$ cat src/rtl/gen_buffer_pkg.sv
// Shared types for the circular-buffer scan engine: FSM state encoding and
// output FIFO sizing.
package gen_buffer_pkg;

  typedef enum logic [1:0] {
    ST_IDLE  = 2'd0,
    ST_SCAN  = 2'd1,
    ST_DRAIN = 2'd2
  } state_e;

  localparam int OFIFO_DEPTH = 3;
  localparam int OFIFO_OCC_W = $clog2(OFIFO_DEPTH + 1);
  localparam int OFIFO_PTR_W = $clog2(OFIFO_DEPTH);

  function automatic logic [OFIFO_PTR_W-1:0] ofifo_ptr_inc(input logic [OFIFO_PTR_W-1:0] p);
    return (p == OFIFO_PTR_W'(OFIFO_DEPTH - 1)) ? '0 : p + OFIFO_PTR_W'(1);
  endfunction

endpackage

$ cat src/rtl/gen_buffer_reader_ofifo.sv
// Small synchronous FIFO holding {last, data} between the buffer read port
// and the output stream; flush empties it in one cycle.
module gen_buffer_reader_ofifo
  import gen_buffer_pkg::*;
#(
  parameter int W = 9
) (
  input  logic                   clk,
  input  logic                   sw_rst,
  input  logic                   push,
  input  logic [W-1:0]           push_data,
  input  logic                   pop,
  input  logic                   flush,
  output logic [W-1:0]           head,
  output logic [OFIFO_OCC_W-1:0] occ,
  output logic                   empty
);

  logic [W-1:0]           mem_q [OFIFO_DEPTH];
  logic [W-1:0]           mem_d [OFIFO_DEPTH];
  logic [OFIFO_PTR_W-1:0] wr_ptr_q, wr_ptr_d;
  logic [OFIFO_PTR_W-1:0] rd_ptr_q, rd_ptr_d;
  logic [OFIFO_OCC_W-1:0] occ_q, occ_d;
  logic                   do_push;
  logic                   do_pop;

  always_comb begin
    mem_d    = mem_q;
    wr_ptr_d = wr_ptr_q;
    rd_ptr_d = rd_ptr_q;
    occ_d    = occ_q;
    do_push  = push && (occ_q != OFIFO_OCC_W'(OFIFO_DEPTH));
    do_pop   = pop && (occ_q != '0);
    if (flush) begin
      wr_ptr_d = '0;
      rd_ptr_d = '0;
      occ_d    = '0;
    end else begin
      if (do_push) begin
        mem_d[wr_ptr_q] = push_data;
        wr_ptr_d        = ofifo_ptr_inc(wr_ptr_q);
      end
      if (do_pop) begin
        rd_ptr_d = ofifo_ptr_inc(rd_ptr_q);
      end
      occ_d = occ_q + OFIFO_OCC_W'(do_push) - OFIFO_OCC_W'(do_pop);
    end
  end

  always_ff @(posedge clk) begin
    if (sw_rst) begin
      for (int i = 0; i < OFIFO_DEPTH; i++) mem_q[i] <= '0;
      wr_ptr_q <= '0;
      rd_ptr_q <= '0;
      occ_q    <= '0;
    end else begin
      mem_q    <= mem_d;
      wr_ptr_q <= wr_ptr_d;
      rd_ptr_q <= rd_ptr_d;
      occ_q    <= occ_d;
    end
  end

  assign head  = mem_q[rd_ptr_q];
  assign occ   = occ_q;
  assign empty = (occ_q == '0);

endmodule

$ cat src/rtl/gen_buffer_reader.sv
// Whole-buffer scan engine: snapshots fullness on start, reads every element
// through the 1-clk buffer port and streams them out with a last marker.
// Build option GEN_BUFFER_READER_REVERSE_EN scans newest element first.
//
// state    | meaning
// ST_IDLE  | waiting for start; zero-fullness start only pulses done
// ST_SCAN  | issuing one read per cycle while FIFO room and no writer add
// ST_DRAIN | all reads issued; waiting for the last element to be accepted
module gen_buffer_reader
  import gen_buffer_pkg::*;
#(
  parameter  int DATA_W      = 8,
  parameter  int DEPTH       = 100,
  localparam int DEPTH_W     = $clog2(DEPTH + 1),
  localparam int DEPTH_IDX_W = $clog2(DEPTH)
) (
  input  logic                   clk,
  input  logic                   sw_rst,
  input  logic                   start,
  input  logic                   abort,
  input  logic [DEPTH_W-1:0]     buf_fullness,
  input  logic                   buf_add_elem_req,
  output logic                   rd_elem_req,
  output logic [DEPTH_IDX_W-1:0] rd_elem_idx,
  input  logic [DATA_W-1:0]      buf_o_data,
  output logic                   o_valid,
  output logic [DATA_W-1:0]      o_data,
  output logic                   o_last,
  input  logic                   o_ready,
  output logic                   busy,
  output logic                   done
);

  state_e                 state_q, state_d;
  logic [DEPTH_W-1:0]     cnt_q, cnt_d;
  logic [DEPTH_W-1:0]     issued_q, issued_d;
  logic [DEPTH_IDX_W-1:0] idx_q, idx_d;
  logic                   inflight_q, inflight_d;
  logic                   infl_last_q, infl_last_d;
  logic                   zdone_q, zdone_d;

  logic                   issue;
  logic                   last_issue;
  logic                   cancel;
  logic                   finish;
  logic [2:0]             fill_lvl;
  logic                   f_pop;
  logic [DATA_W:0]        f_head;
  logic [OFIFO_OCC_W-1:0] f_occ;
  logic                   f_empty;

  always_comb begin
    state_d     = state_q;
    cnt_d       = cnt_q;
    issued_d    = issued_q;
    idx_d       = idx_q;
    infl_last_d = infl_last_q;
    zdone_d     = 1'b0;

    // Occupancy-plus-inflight keeps room for the read already on its way back.
    fill_lvl   = 3'({1'b0, f_occ}) + 3'({2'b00, inflight_q});
    issue      = (state_q == ST_SCAN) && !buf_add_elem_req && (fill_lvl < 3'(OFIFO_DEPTH));
    last_issue = issue && ((issued_q + DEPTH_W'(1)) == cnt_q);
    cancel     = abort && (state_q != ST_IDLE);
    f_pop      = o_ready && !f_empty;
    finish     = (state_q == ST_DRAIN) && f_pop && f_head[DATA_W] && !abort;
    inflight_d = issue && !cancel;

    unique case (state_q)
      ST_IDLE: begin
        if (start) begin
          if (buf_fullness != '0) begin
            state_d  = ST_SCAN;
            cnt_d    = buf_fullness;
            issued_d = '0;
`ifdef GEN_BUFFER_READER_REVERSE_EN
            idx_d    = DEPTH_IDX_W'(buf_fullness - DEPTH_W'(1));
`else
            idx_d    = '0;
`endif
          end else begin
            zdone_d = 1'b1;
          end
        end
      end
      ST_SCAN: begin
        if (abort) begin
          state_d = ST_IDLE;
        end else if (issue) begin
          issued_d    = issued_q + DEPTH_W'(1);
          infl_last_d = last_issue;
          if (last_issue) begin
            state_d = ST_DRAIN;
          end else begin
`ifdef GEN_BUFFER_READER_REVERSE_EN
            idx_d = idx_q - DEPTH_IDX_W'(1);
`else
            idx_d = idx_q + DEPTH_IDX_W'(1);
`endif
          end
        end
      end
      ST_DRAIN: begin
        if (abort || finish) state_d = ST_IDLE;
      end
      default: state_d = ST_IDLE;
    endcase
  end

  always_ff @(posedge clk) begin
    if (sw_rst) begin
      state_q     <= ST_IDLE;
      cnt_q       <= '0;
      issued_q    <= '0;
      idx_q       <= '0;
      inflight_q  <= 1'b0;
      infl_last_q <= 1'b0;
      zdone_q     <= 1'b0;
    end else begin
      state_q     <= state_d;
      cnt_q       <= cnt_d;
      issued_q    <= issued_d;
      idx_q       <= idx_d;
      inflight_q  <= inflight_d;
      infl_last_q <= infl_last_d;
      zdone_q     <= zdone_d;
    end
  end

  // A read issued in the abort cycle returns after the flush and is dropped
  // because inflight_q is cleared alongside it.
  gen_buffer_reader_ofifo #(
    .W (DATA_W + 1)
  ) u_ofifo (
    .clk       (clk),
    .sw_rst    (sw_rst),
    .push      (inflight_q),
    .push_data ({infl_last_q, buf_o_data}),
    .pop       (f_pop),
    .flush     (cancel),
    .head      (f_head),
    .occ       (f_occ),
    .empty     (f_empty)
  );

  assign rd_elem_req = issue;
  assign rd_elem_idx = idx_q;
  assign o_valid     = !f_empty;
  assign o_data      = f_empty ? '0 : f_head[DATA_W-1:0];
  assign o_last      = !f_empty && f_head[DATA_W];
  assign busy        = (state_q != ST_IDLE);
  assign done        = zdone_q || finish;

endmodule

$ cat config.mk
export PLATFORM = ihp-sg13g2
export DESIGN_NAME = gen_buffer_reader
export DESIGN_NICKNAME = d
export VERILOG_FILES = /design/src/rtl/gen_buffer_pkg.sv /design/src/rtl/gen_buffer_reader_ofifo.sv /design/src/rtl/gen_buffer_reader.sv
export SDC_FILE = /design/constraint.sdc
export NUM_CORES = 1
export LEC_CHECK = 0
export BUFFER_PORTS_ARGS = -buffer_cell sg13g2_buf_4
export CORE_MARGIN = 22
export CORE_UTILIZATION = 51
export DETAILED_ROUTE_END_ITERATION = 6
export PLACE_DENSITY = 0.73
export SLEW_MARGIN = 25
export SYNTH_ARGS = -nofsm -noshare
export SYNTH_HDL_FRONTEND = slang
export SYNTH_SLANG_ARGS = --single-unit
$ cat constraint.sdc
create_clock -name clk -period 1.8 [get_ports clk]
set_input_delay 0.18 -clock clk [delete_from_list [all_inputs] [get_ports clk]]
set_output_delay 0.18 -clock clk [all_outputs]
set_load 0.01 [all_outputs]
==> impl_table.tex, run 1 <==
\begin{tabular}{lr}
\hline
Metric & Value \\
\hline
\multicolumn{2}{l}{\textbf{Outcome}} \\
\quad Run status & complete, but fails checks \\
\quad Violations in the final reports & max-fanout violations \\
\multicolumn{2}{l}{\textbf{Critical path}} \\
\quad Endpoint arrival time on the critical path & 1.69 ns \\
\quad Critical path type & reg -> reg \\
\quad Setup crit end kind & register \\
\quad Minimum setup slack among reg-to-reg paths & around 0.3 ns \\
\quad Worst R2R Path Depth & 8 \\
\quad Highest fanout seen on the critical path & 8 \\
\quad Cell-by-cell listing of the critical path & buf\_1, and3\_1, and4\_1, xnor2\_1, nor4\_2, buf\_1, o21ai\_1, a21oi\_1 \\
\quad Cell with the biggest individual delay on the critical path & sg13g2\_buf\_1 \\
\quad Most prevalent standard cell on the critical path & sg13g2\_buf\_1 \\
\quad Reg2Reg Capture Point & rd\_elem\_idx[6] \\
\quad Critical Path Max Stage Delay & about 0.21 ns \\
\quad Startpoint of the most critical register-to-register path & issued\_q[0] \\
\quad Category of the worst setup path launch point & register \\
\quad Critical Path RT & slightly below 2 ns \\
\multicolumn{2}{l}{\textbf{Clocking}} \\
\quad Post-CTS setup buffers & 0 \\
\quad CTS tree & done \\
\quad Clock latency on the worst-skew pair & approximately 0.33 ns \\
\quad H-tree levels & 4 \\
\quad CTS root buf & sg13g2\_buf\_4 \\
\quad Clock-pin slew on the worst setup and hold paths & about 0.03 ns \\
\quad Cts bufs inserted & 17 \\
\quad Sink Count & $\sim$60 \\
\quad Deepest clock path buffer count & 2 \\
\multicolumn{2}{l}{\textbf{GRT}} \\
\quad Remaining Overflow, GRT & 0 \\
\quad Largest net degree at the start of global routing & 17 \\
\quad Via count of the first global-routing pass & about 2,900 \\
\quad Global Route Usage Sum & just under 7\% \\
\quad Wire length of the first global-routing pass & 18.1 mm \\
\quad Antenna violations before repair & 0 \\
\multicolumn{2}{l}{\textbf{Cells and area}} \\
\quad Design area & roughly 7400 sq um \\
\quad Post-route insts no fill & between 500 and 600 \\
\quad Share of post-route cells with drive strength above 1 & between 10\% and 20\% \\
\quad Layout Nets & approximately 530 \\
\quad \# fillers & 593 \\
\quad Synth-to-layout area growth & 25.8\% \\
\quad Inserted Diodes & 0 \\
\multicolumn{2}{l}{\textbf{Routing}} \\
\quad Detailed-routing wirelength on Metal2 & between 6 and 7 mm \\
\quad Number of iterations in the first detailed-routing pass & 4 \\
\quad Number of antenna-violating nets in the routed design & 0 \\
\quad Routed via count & 2,881 \\
\quad Total wire length & $\sim$11 mm \\
\quad Wire length per cell & around 22 um \\
\quad Number of DRC markers in iteration 0 & 144 \\
\quad Vias/cell & about 5.7 \\
\quad DRC errors left & 0 \\
\quad Routed Metal3 length & between 4 and 5 mm \\
\quad Metal4 wirelength from detailed routing & 379 um \\
\multicolumn{2}{l}{\textbf{Floorplanning}} \\
\quad Tap cell count & 0 \\
\quad Starting density of the core & 51.9\% \\
\quad I/O pin count & 41 \\
\quad Full die area & approximately 23,000 sq um \\
\quad Standard-cell rows & 28 \\
\quad Standard cell core area & around 11,000 sq um \\
\quad Width of the die & approximately 150 um \\
\quad Height of the chip & between 150 and 200 um \\
\multicolumn{2}{l}{\textbf{Run}} \\
\quad Count of maximum capacitance violations & 0 \\
\multicolumn{2}{l}{\textbf{Place}} \\
\quad Final HPWL DP & around 8.5 mm \\
\quad IO buf count & 40 \\
\quad Instance area at placement & 6950 sq um \\
\quad Weighted congestion reported at the end of routability-driven placement & 0.497 \\
\quad Cell Count Post-Placement & around 480 \\
\multicolumn{2}{l}{\textbf{Synthesis}} \\
\quad Xor and xnor fraction of the mapped netlist area & just under 2\% \\
\quad Post-synthesis mux area share & 5.86\% \\
\quad Distinct cell type count after synthesis & 35 \\
\quad Register area share after synthesis & 49.1\% \\
\quad Post-synthesis simple-gate area fraction & 25.5\% \\
\quad Ys flop type & sg13g2\_dfrbpq\_1 \\
\quad Average footprint of a synthesized cell & about 16 sq um \\
\quad Post-synthesis instance total & between 300 and 400 \\
\quad Compound-Gate Fraction of Synth Area & around 14\% \\
\quad Synth Cell Area & just under 6000 sq um \\
\quad Combinational family with the most area after synthesis & simple AND/OR/NAND/NOR gates \\
\quad Synth warnings & 1 \\
\quad Seq cells post-synth & 59 \\
\multicolumn{2}{l}{\textbf{Timing}} \\
\quad RSZ-0062 raised after global routing & no \\
\quad Setup violation total in the final timing report & 0 \\
\quad Worst max-slew margin expressed relative to the limit & a little under nine tenths \\
\quad Worst Hold Margin & approximately 0.02 ns \\
\quad Slew @ Worst Pin & 0.371 ns \\
\quad Final Slew Violations & 0 \\
\quad Clock tree skew after final layout & 0.00382 ns \\
\quad Total negative setup slack & 0 ns \\
\quad Share of the clock period used by the worst path & between 80\% and 90\% \\
\quad Post-layout min period & around 1.5 ns \\
\quad Final number of hold-violating endpoints & 0 \\
\quad Number of max-fanout violations in the final report & 1 \\
\quad Max Fclk & approximately 670 MHz \\
\multicolumn{2}{l}{\textbf{Worst hold path}} \\
\quad WHS Endpoint & cnt\_q[4] \\
\quad Worst hold path type & in -> reg \\
\quad Cells on Worst Hold Path & 3 \\
\quad Hold path startpoint & buf\_fullness[4] \\
\multicolumn{2}{l}{\textbf{Power and ir drop}} \\
\quad IR drop worst, VDD & about 5.4 mV \\
\quad Power density over cell area & around 410 nW/um\^{}2 \\
\quad Total Power & 3.02 mW \\
\quad Static leakage power & about 280 nW \\
\hline
\end{tabular}
layer usage:
layer | GRT usage (%) | vias up | part of all wire (%)
Metal5 | 0 | - | 0
Metal4 | 0 | 0 | 3.5
Metal3 | 9.81 | 68 | 40
Metal2 | 18.7 | 1280 | 57
Metal1 | - | 1533 | -
what timing repair did:
| action | CTS | global route |
|---|---|---|
| hold buffers | 1 | 1 |
| hold endpoints to repair | 1 | 1 |
| gates resized for setup | 0 | 0 |
critical path, delay by kind of cell, from the launching register on:
| family | cells | cell delay (ns) |
|---|---|---|
| AND/OR/NAND/NOR | 3 | 0.52 |
| buffers and inverters | 2 | 0.34 |
| flip-flops | 1 | 0.20 |
| AO/OA/AOI/OAI | 2 | 0.20 |
| XOR/XNOR | 1 | 0.10 |
per-stage QoR:
step                      setup slack [ns]  utilization [%]
after floorplan                      0.479                -
after global placement               0.391             61.3
after detailed placement             0.343             61.3
after CTS                            0.289             65.2
after global routing                 0.201             65.3
final                                0.298             65.3
registers in the layout (all words and copies together), names as in the netlist, 2 cells and up:
name              count
rd_elem_idx           7
u_ofifo.rd_ptr_q      2
issued_q              7
u_ofifo.occ           2
u_ofifo.mem_q        27
cnt_q                 7
state_q               2
u_ofifo.wr_ptr_q      2
worst max-delay path by stage:
| stage | start | end | slack (ns) | cells after the start |
|---|---|---|---|---|
| 6_report | issued_q[0] | rd_elem_idx[6] | 0.30 | 8 |
| 5_1_grt | u_ofifo.rd_ptr_q[0] | o_data[3] | 0.20 | 5 |
| 4_1_cts | u_ofifo.rd_ptr_q[0] | o_data[7] | 0.29 | 5 |
| 3_5_place_dp | issued_q[0] | rd_elem_idx[6] | 0.34 | 8 |
| 3_3_place_gp | issued_q[0] | rd_elem_idx[4] | 0.39 | 8 |
| 2_1_floorplan | issued_q[0] | rd_elem_idx[2] | 0.48 | 7 |
cells in the mapped netlist, types with 2 or more instances:
cell | n | area share, %
sg13g2_nand3_1 | 10 | 1.5
sg13g2_o21ai_1 | 24 | 3.7
sg13g2_xnor2_1 | 5 | 1.2
sg13g2_nand3b_1 | 7 | 1.5
sg13g2_a22oi_1 | 5 | 0.92
sg13g2_or2_1 | 3 | 0.46
sg13g2_a21oi_1 | 50 | 7.7
sg13g2_nand2b_1 | 11 | 1.7
sg13g2_nand2_1 | 68 | 8.4
sg13g2_and2_1 | 11 | 1.7
sg13g2_mux2_1 | 19 | 5.9
sg13g2_a21oi_2 | 3 | 0.74
sg13g2_or4_1 | 4 | 0.99
sg13g2_inv_1 | 13 | 1.2
sg13g2_buf_1 | 15 | 1.9
sg13g2_nor3_1 | 7 | 1.1
sg13g2_nor4_1 | 2 | 0.37
sg13g2_nor2_1 | 24 | 3.0
sg13g2_nor2b_1 | 14 | 2.2
sg13g2_dfrbpq_1 | 59 | 49
sg13g2_xor2_1 | 3 | 0.74
sg13g2_a221oi_1 | 2 | 0.49
sg13g2_and4_1 | 2 | 0.49
sg13g2_and3_1 | 2 | 0.43
cells in the final DEF, fill, tap and decap left out:
cell,count
sg13g2_mux2_1,19
sg13g2_nand3_1,10
sg13g2_nor2_1,24
sg13g2_nand2b_1,11
sg13g2_xnor2_1,5
sg13g2_or4_1,4
sg13g2_and4_1,2
sg13g2_buf_1,28
sg13g2_a21o_1,1
sg13g2_nor3_1,7
sg13g2_xor2_1,3
sg13g2_buf_8,16
sg13g2_and2_1,11
sg13g2_a221oi_1,2
sg13g2_a21oi_1,50
sg13g2_buf_4,41
sg13g2_nor2b_2,1
sg13g2_or2_1,3
sg13g2_and4_2,1
sg13g2_a22oi_1,5
sg13g2_nand4_1,1
sg13g2_or3_1,1
sg13g2_nor4_1,2
sg13g2_nor3_2,1
sg13g2_nor2b_1,14
sg13g2_tiehi,59
sg13g2_inv_1,18
sg13g2_nand2_1,68
sg13g2_dfrbpq_1,59
sg13g2_nor4_2,1
sg13g2_nand3b_1,7
sg13g2_and3_1,2
sg13g2_o21ai_1,24
sg13g2_and2_2,1
sg13g2_a21oi_2,3
sg13g2_dlygate4sd3_1,2
power by group:
group | switching (mW) | internal [mW]
logic | 0.0904 | 0.0635
registers | 0.0109 | 1.79
clock network | 0.381 | 0.677
cells by family (layout without fill, tap and decap cells):
group	after synthesis	count (layout)
and+or+nand+nor	172	172
buffers and inverters	30	105
xor gates and xnor gates	8	8
AOI/OAI and AO/OA	85	85
DFF	59	59
other	1	59
muxes	19	19
layout make-up:
class,count,area (sq um),share of cell area (%)
tie,59,428,5.79
multi-input combinational,284,2770,37.5
timing repair buffer,70,816,11.0
sequential,59,2890,39.1
clock buffer,17,392,5.30
clock inverter,5,27.2,0.368
inverter,13,70.8,0.957
Note: power is estimated with default switching activity, not from simulation.
==> run 2, diff against run 1 <==
- clock period: 1.8 -> 1.4 ns (I/O delays scaled with it)
==> run 2 against run 1 <==
  * The run still ends with max-fanout violations unresolved
  * Die area did not move
  * Routed wire length rose by 1.5%
  * Sequential share of layout area fell by 1.7 points
  * Flip-flop and latch count did not move
  * Clock power rose by 28%
  * Worst setup slack got worse by 0.22 ns
  * Clock-buffer cell count did not move
  * Critical path type is now reg -> out
  * Critical endpoint is now done
  * Highest routed layer unchanged
==> impl_table.tex, run 2 (synthesis results as in run 1) <==
\begin{tabular}{lr}
\hline
Metric & Value \\
\hline
\multicolumn{2}{l}{\textbf{Critical path}} \\
\quad Setup crit end kind & primary output \\
\quad Endpoint arrival time on the critical path & 1.18 ns (-0.51 ns) \\
\quad Critical path type & reg -> out \\
\quad Category of the worst setup path launch point & register \\
\quad Critical Path RT & 1.26 ns (-0.73 ns) \\
\quad Highest fanout seen on the critical path & 6 (-2) \\
\multicolumn{2}{l}{\textbf{Outcome}} \\
\quad Violations in the final reports & max-fanout violations \\
\quad Run status & complete, but fails checks \\
\multicolumn{2}{l}{\textbf{Routing}} \\
\quad Number of antenna-violating nets in the routed design & 0 (unchanged) \\
\quad Total wire length & 11.1 mm (+1.5\%) \\
\quad Vias/cell & 5.48 (-3.6\%) \\
\quad Number of iterations in the first detailed-routing pass & 4 (unchanged) \\
\quad DRC errors left & 0 (unchanged) \\
\quad Routed via count & 2,921 (+1.4\%) \\
\quad Wire length per cell & 20.9 um (-3.4\%) \\
\quad Number of DRC markers in iteration 0 & 152 (+5.6\%) \\
\multicolumn{2}{l}{\textbf{Place}} \\
\quad Weighted congestion reported at the end of routability-driven placement & 0.496 (about the same) \\
\quad IO buf count & 40 (unchanged) \\
\quad Instance area at placement & 7000 sq um (+0.81\%) \\
\quad Cell Count Post-Placement & 489 (+1.2\%) \\
\quad Final HPWL DP & 8.39 mm (-1.6\%) \\
\multicolumn{2}{l}{\textbf{Power and ir drop}} \\
\quad IR drop worst, VDD & 6.83 mV (+27\%) \\
\quad Power density over cell area & 505 nW/um\^{}2 (+24\%) \\
\quad Static leakage power & 265 nW (-6.1\%) \\
\multicolumn{2}{l}{\textbf{Cells and area}} \\
\quad Most frequent cells in the layout & sg13g2\_nand2\_1 (67), sg13g2\_tiehi (59), sg13g2\_dfrbpq\_1 (57), sg13g2\_a21oi\_1 (50), sg13g2\_buf\_4 (42) \\
\quad \# fillers & 576 (-2.9\%) \\
\quad Most flop-heavy register & u\_ofifo.mem\_q \\
\quad Post-route insts no fill & 533 (+5.1\%) \\
\quad Design area & 7750 sq um (+4.7\%) \\
\quad Synth-to-layout area growth & 31.7\% \\
\quad Leading cell type in the layout, fill and taps excluded & sg13g2\_nand2\_1 \\
\quad Largest register FFs & 27 (unchanged) \\
\quad Inserted Diodes & 0 (unchanged) \\
\quad Layout Nets & 551 (+5.0\%) \\
\quad Share of post-route cells with drive strength above 1 & 14.6\% (+1.8 points) \\
\multicolumn{2}{l}{\textbf{Timing}} \\
\quad Final Slew Violations & 0 (unchanged) \\
\quad Slew @ Worst Pin & 0.298 ns (-0.0734 ns) \\
\quad Max Fclk & 759 MHz \\
\quad Post-layout min period & 1.32 ns \\
\quad Worst max-slew margin expressed relative to the limit & 88.1\% (+2.9 points) \\
\quad Clock tree skew after final layout & 0.00394 ns (+0.000125 ns) \\
\quad Final number of hold-violating endpoints & 0 (unchanged) \\
\quad Setup violation total in the final timing report & 0 (unchanged) \\
\quad Share of the clock period used by the worst path & approximately 94\% \\
\quad Number of max-fanout violations in the final report & 1 (unchanged) \\
\multicolumn{2}{l}{\textbf{Clocking}} \\
\quad CTS root buf & sg13g2\_buf\_4 \\
\quad Deepest clock path buffer count & 2 (unchanged) \\
\quad CTS tree & done \\
\quad Cts bufs inserted & 17 (unchanged) \\
\quad Clock-pin slew on the worst setup and hold paths & 0.03 ns (about the same) \\
\quad H-tree levels & 4 (unchanged) \\
\quad Sink Count & 59 (unchanged) \\
\quad Clock latency on the worst-skew pair & 0.33 ns (about the same) \\
\multicolumn{2}{l}{\textbf{GRT}} \\
\quad Global Route Usage Sum & 6.81\% (-0.039 points) \\
\quad Remaining Overflow, GRT & 0 (unchanged) \\
\quad Largest net degree at the start of global routing & 17 (unchanged) \\
\quad Wire length of the first global-routing pass & 17.8 mm (-1.6\%) \\
\quad Antenna violations before repair & 0 (unchanged) \\
\quad Via count of the first global-routing pass & 2,945 (+0.68\%) \\
\multicolumn{2}{l}{\textbf{Run}} \\
\quad Count of maximum capacitance violations & 0 (unchanged) \\
\multicolumn{2}{l}{\textbf{Floorplanning}} \\
\quad Standard-cell rows & 28 (unchanged) \\
\quad Height of the chip & 151 um (unchanged) \\
\quad Width of the die & 151 um (unchanged) \\
\quad Tap cell count & 0 (unchanged) \\
\quad I/O pin count & 41 (unchanged) \\
\quad Starting density of the core & 51.9\% (unchanged) \\
\quad Full die area & 22,900 sq um (unchanged) \\
\quad Standard cell core area & 11,300 sq um (unchanged) \\
\multicolumn{2}{l}{\textbf{Worst hold path}} \\
\quad Worst hold path type & in -> reg \\
\hline
\end{tabular}
[run 2: changes by cell type in the layout (fill, tap and decap cells not counted), moves of 2 or more]
cell / previous run / this run
sg13g2_dfrbpq_2: 0 / 2
sg13g2_dfrbpq_1: 59 / 57
sg13g2_buf_1: 28 / 32
sg13g2_dlygate4sd3_1: 2 / 16
sg13g2_buf_2: 0 / 7
[run 2: power by group]
part	internal (mW)	switching, mW	total, mW
Sequential	2.31	0.0133	2.32
Combinational	0.106	0.124	0.230
Clock	0.869	0.488	1.36
[run 2: cell type report]
| class | instances | area, sq um | area share [%] |
|---|---|---|---|
| clock inverter | 5 | 27.2 | 0.351 |
| sequential | 59 | 2890 | 37.4 |
| tie | 59 | 428 | 5.53 |
| inverter | 13 | 70.8 | 0.913 |
| multi-input combinational | 284 | 2780 | 35.9 |
| clock buffer | 17 | 392 | 5.06 |
| timing repair buffer | 96 | 1150 | 14.9 |
[run 2: final timing paths]
path,cells past startpoint,slack [ns],end,from
setup / recovery,7,0.08,done,u_ofifo.occ[0]
hold / removal,3,0.04,u_ofifo.occ[0],o_ready
setup reg to reg,7,0.09,rd_elem_idx[3],issued_q[1]
hold reg to reg,2,0.30,u_ofifo.mem_q[15],u_ofifo.mem_q[15]
[run 2: repair_timing]
item | 4_1_cts | 5_1_grt
setup buffers | 0 | 6
pin swaps | 0 | 8
resized for setup | 1 | 8
endpoints found under the setup margin | 3 | 15
hold endpoints to repair | 26 | 0
hold buffers | 16 | 0
[run 2: critical path, stage by stage, from the launching register on]
cell	delay [ns]
sg13g2_dfrbpq_1	0.19
sg13g2_buf_1	0.12
sg13g2_nor2_1	0.09
sg13g2_inv_1	0.07
sg13g2_nand2_2	0.10
sg13g2_nor2_1	0.08
sg13g2_a21o_1	0.12
sg13g2_buf_4	0.09
[run 2: stage by stage]
step / total power [mW] / worst slack [ns] / utilization (%) / hold WS, ns / TNS (ns)
CTS: 3.93 / 0.0385 / 67.8 / 0.0201 / 0
finish: 3.91 / 0.0825 / 68.4 / 0.0377 / 0
global placement: 2.53 / 0.0919 / 61.8 / 0.286 / 0
floorplan: 2.45 / 0.0794 / - / 0.246 / 0
detailed placement: 2.54 / 0.0577 / 61.8 / 0.290 / 0
global route: 4.04 / -0.00970 / 68.4 / 0.0307 / -0.00970
[run 2: layer usage]
layer	wire length, um	up-vias	GRT usage (%)
Metal5	0	-	0
Metal4	267	0	0.119
Metal3	4270	42	9.43
Metal2	6580	1297	18.9
Metal1	-	1582	-
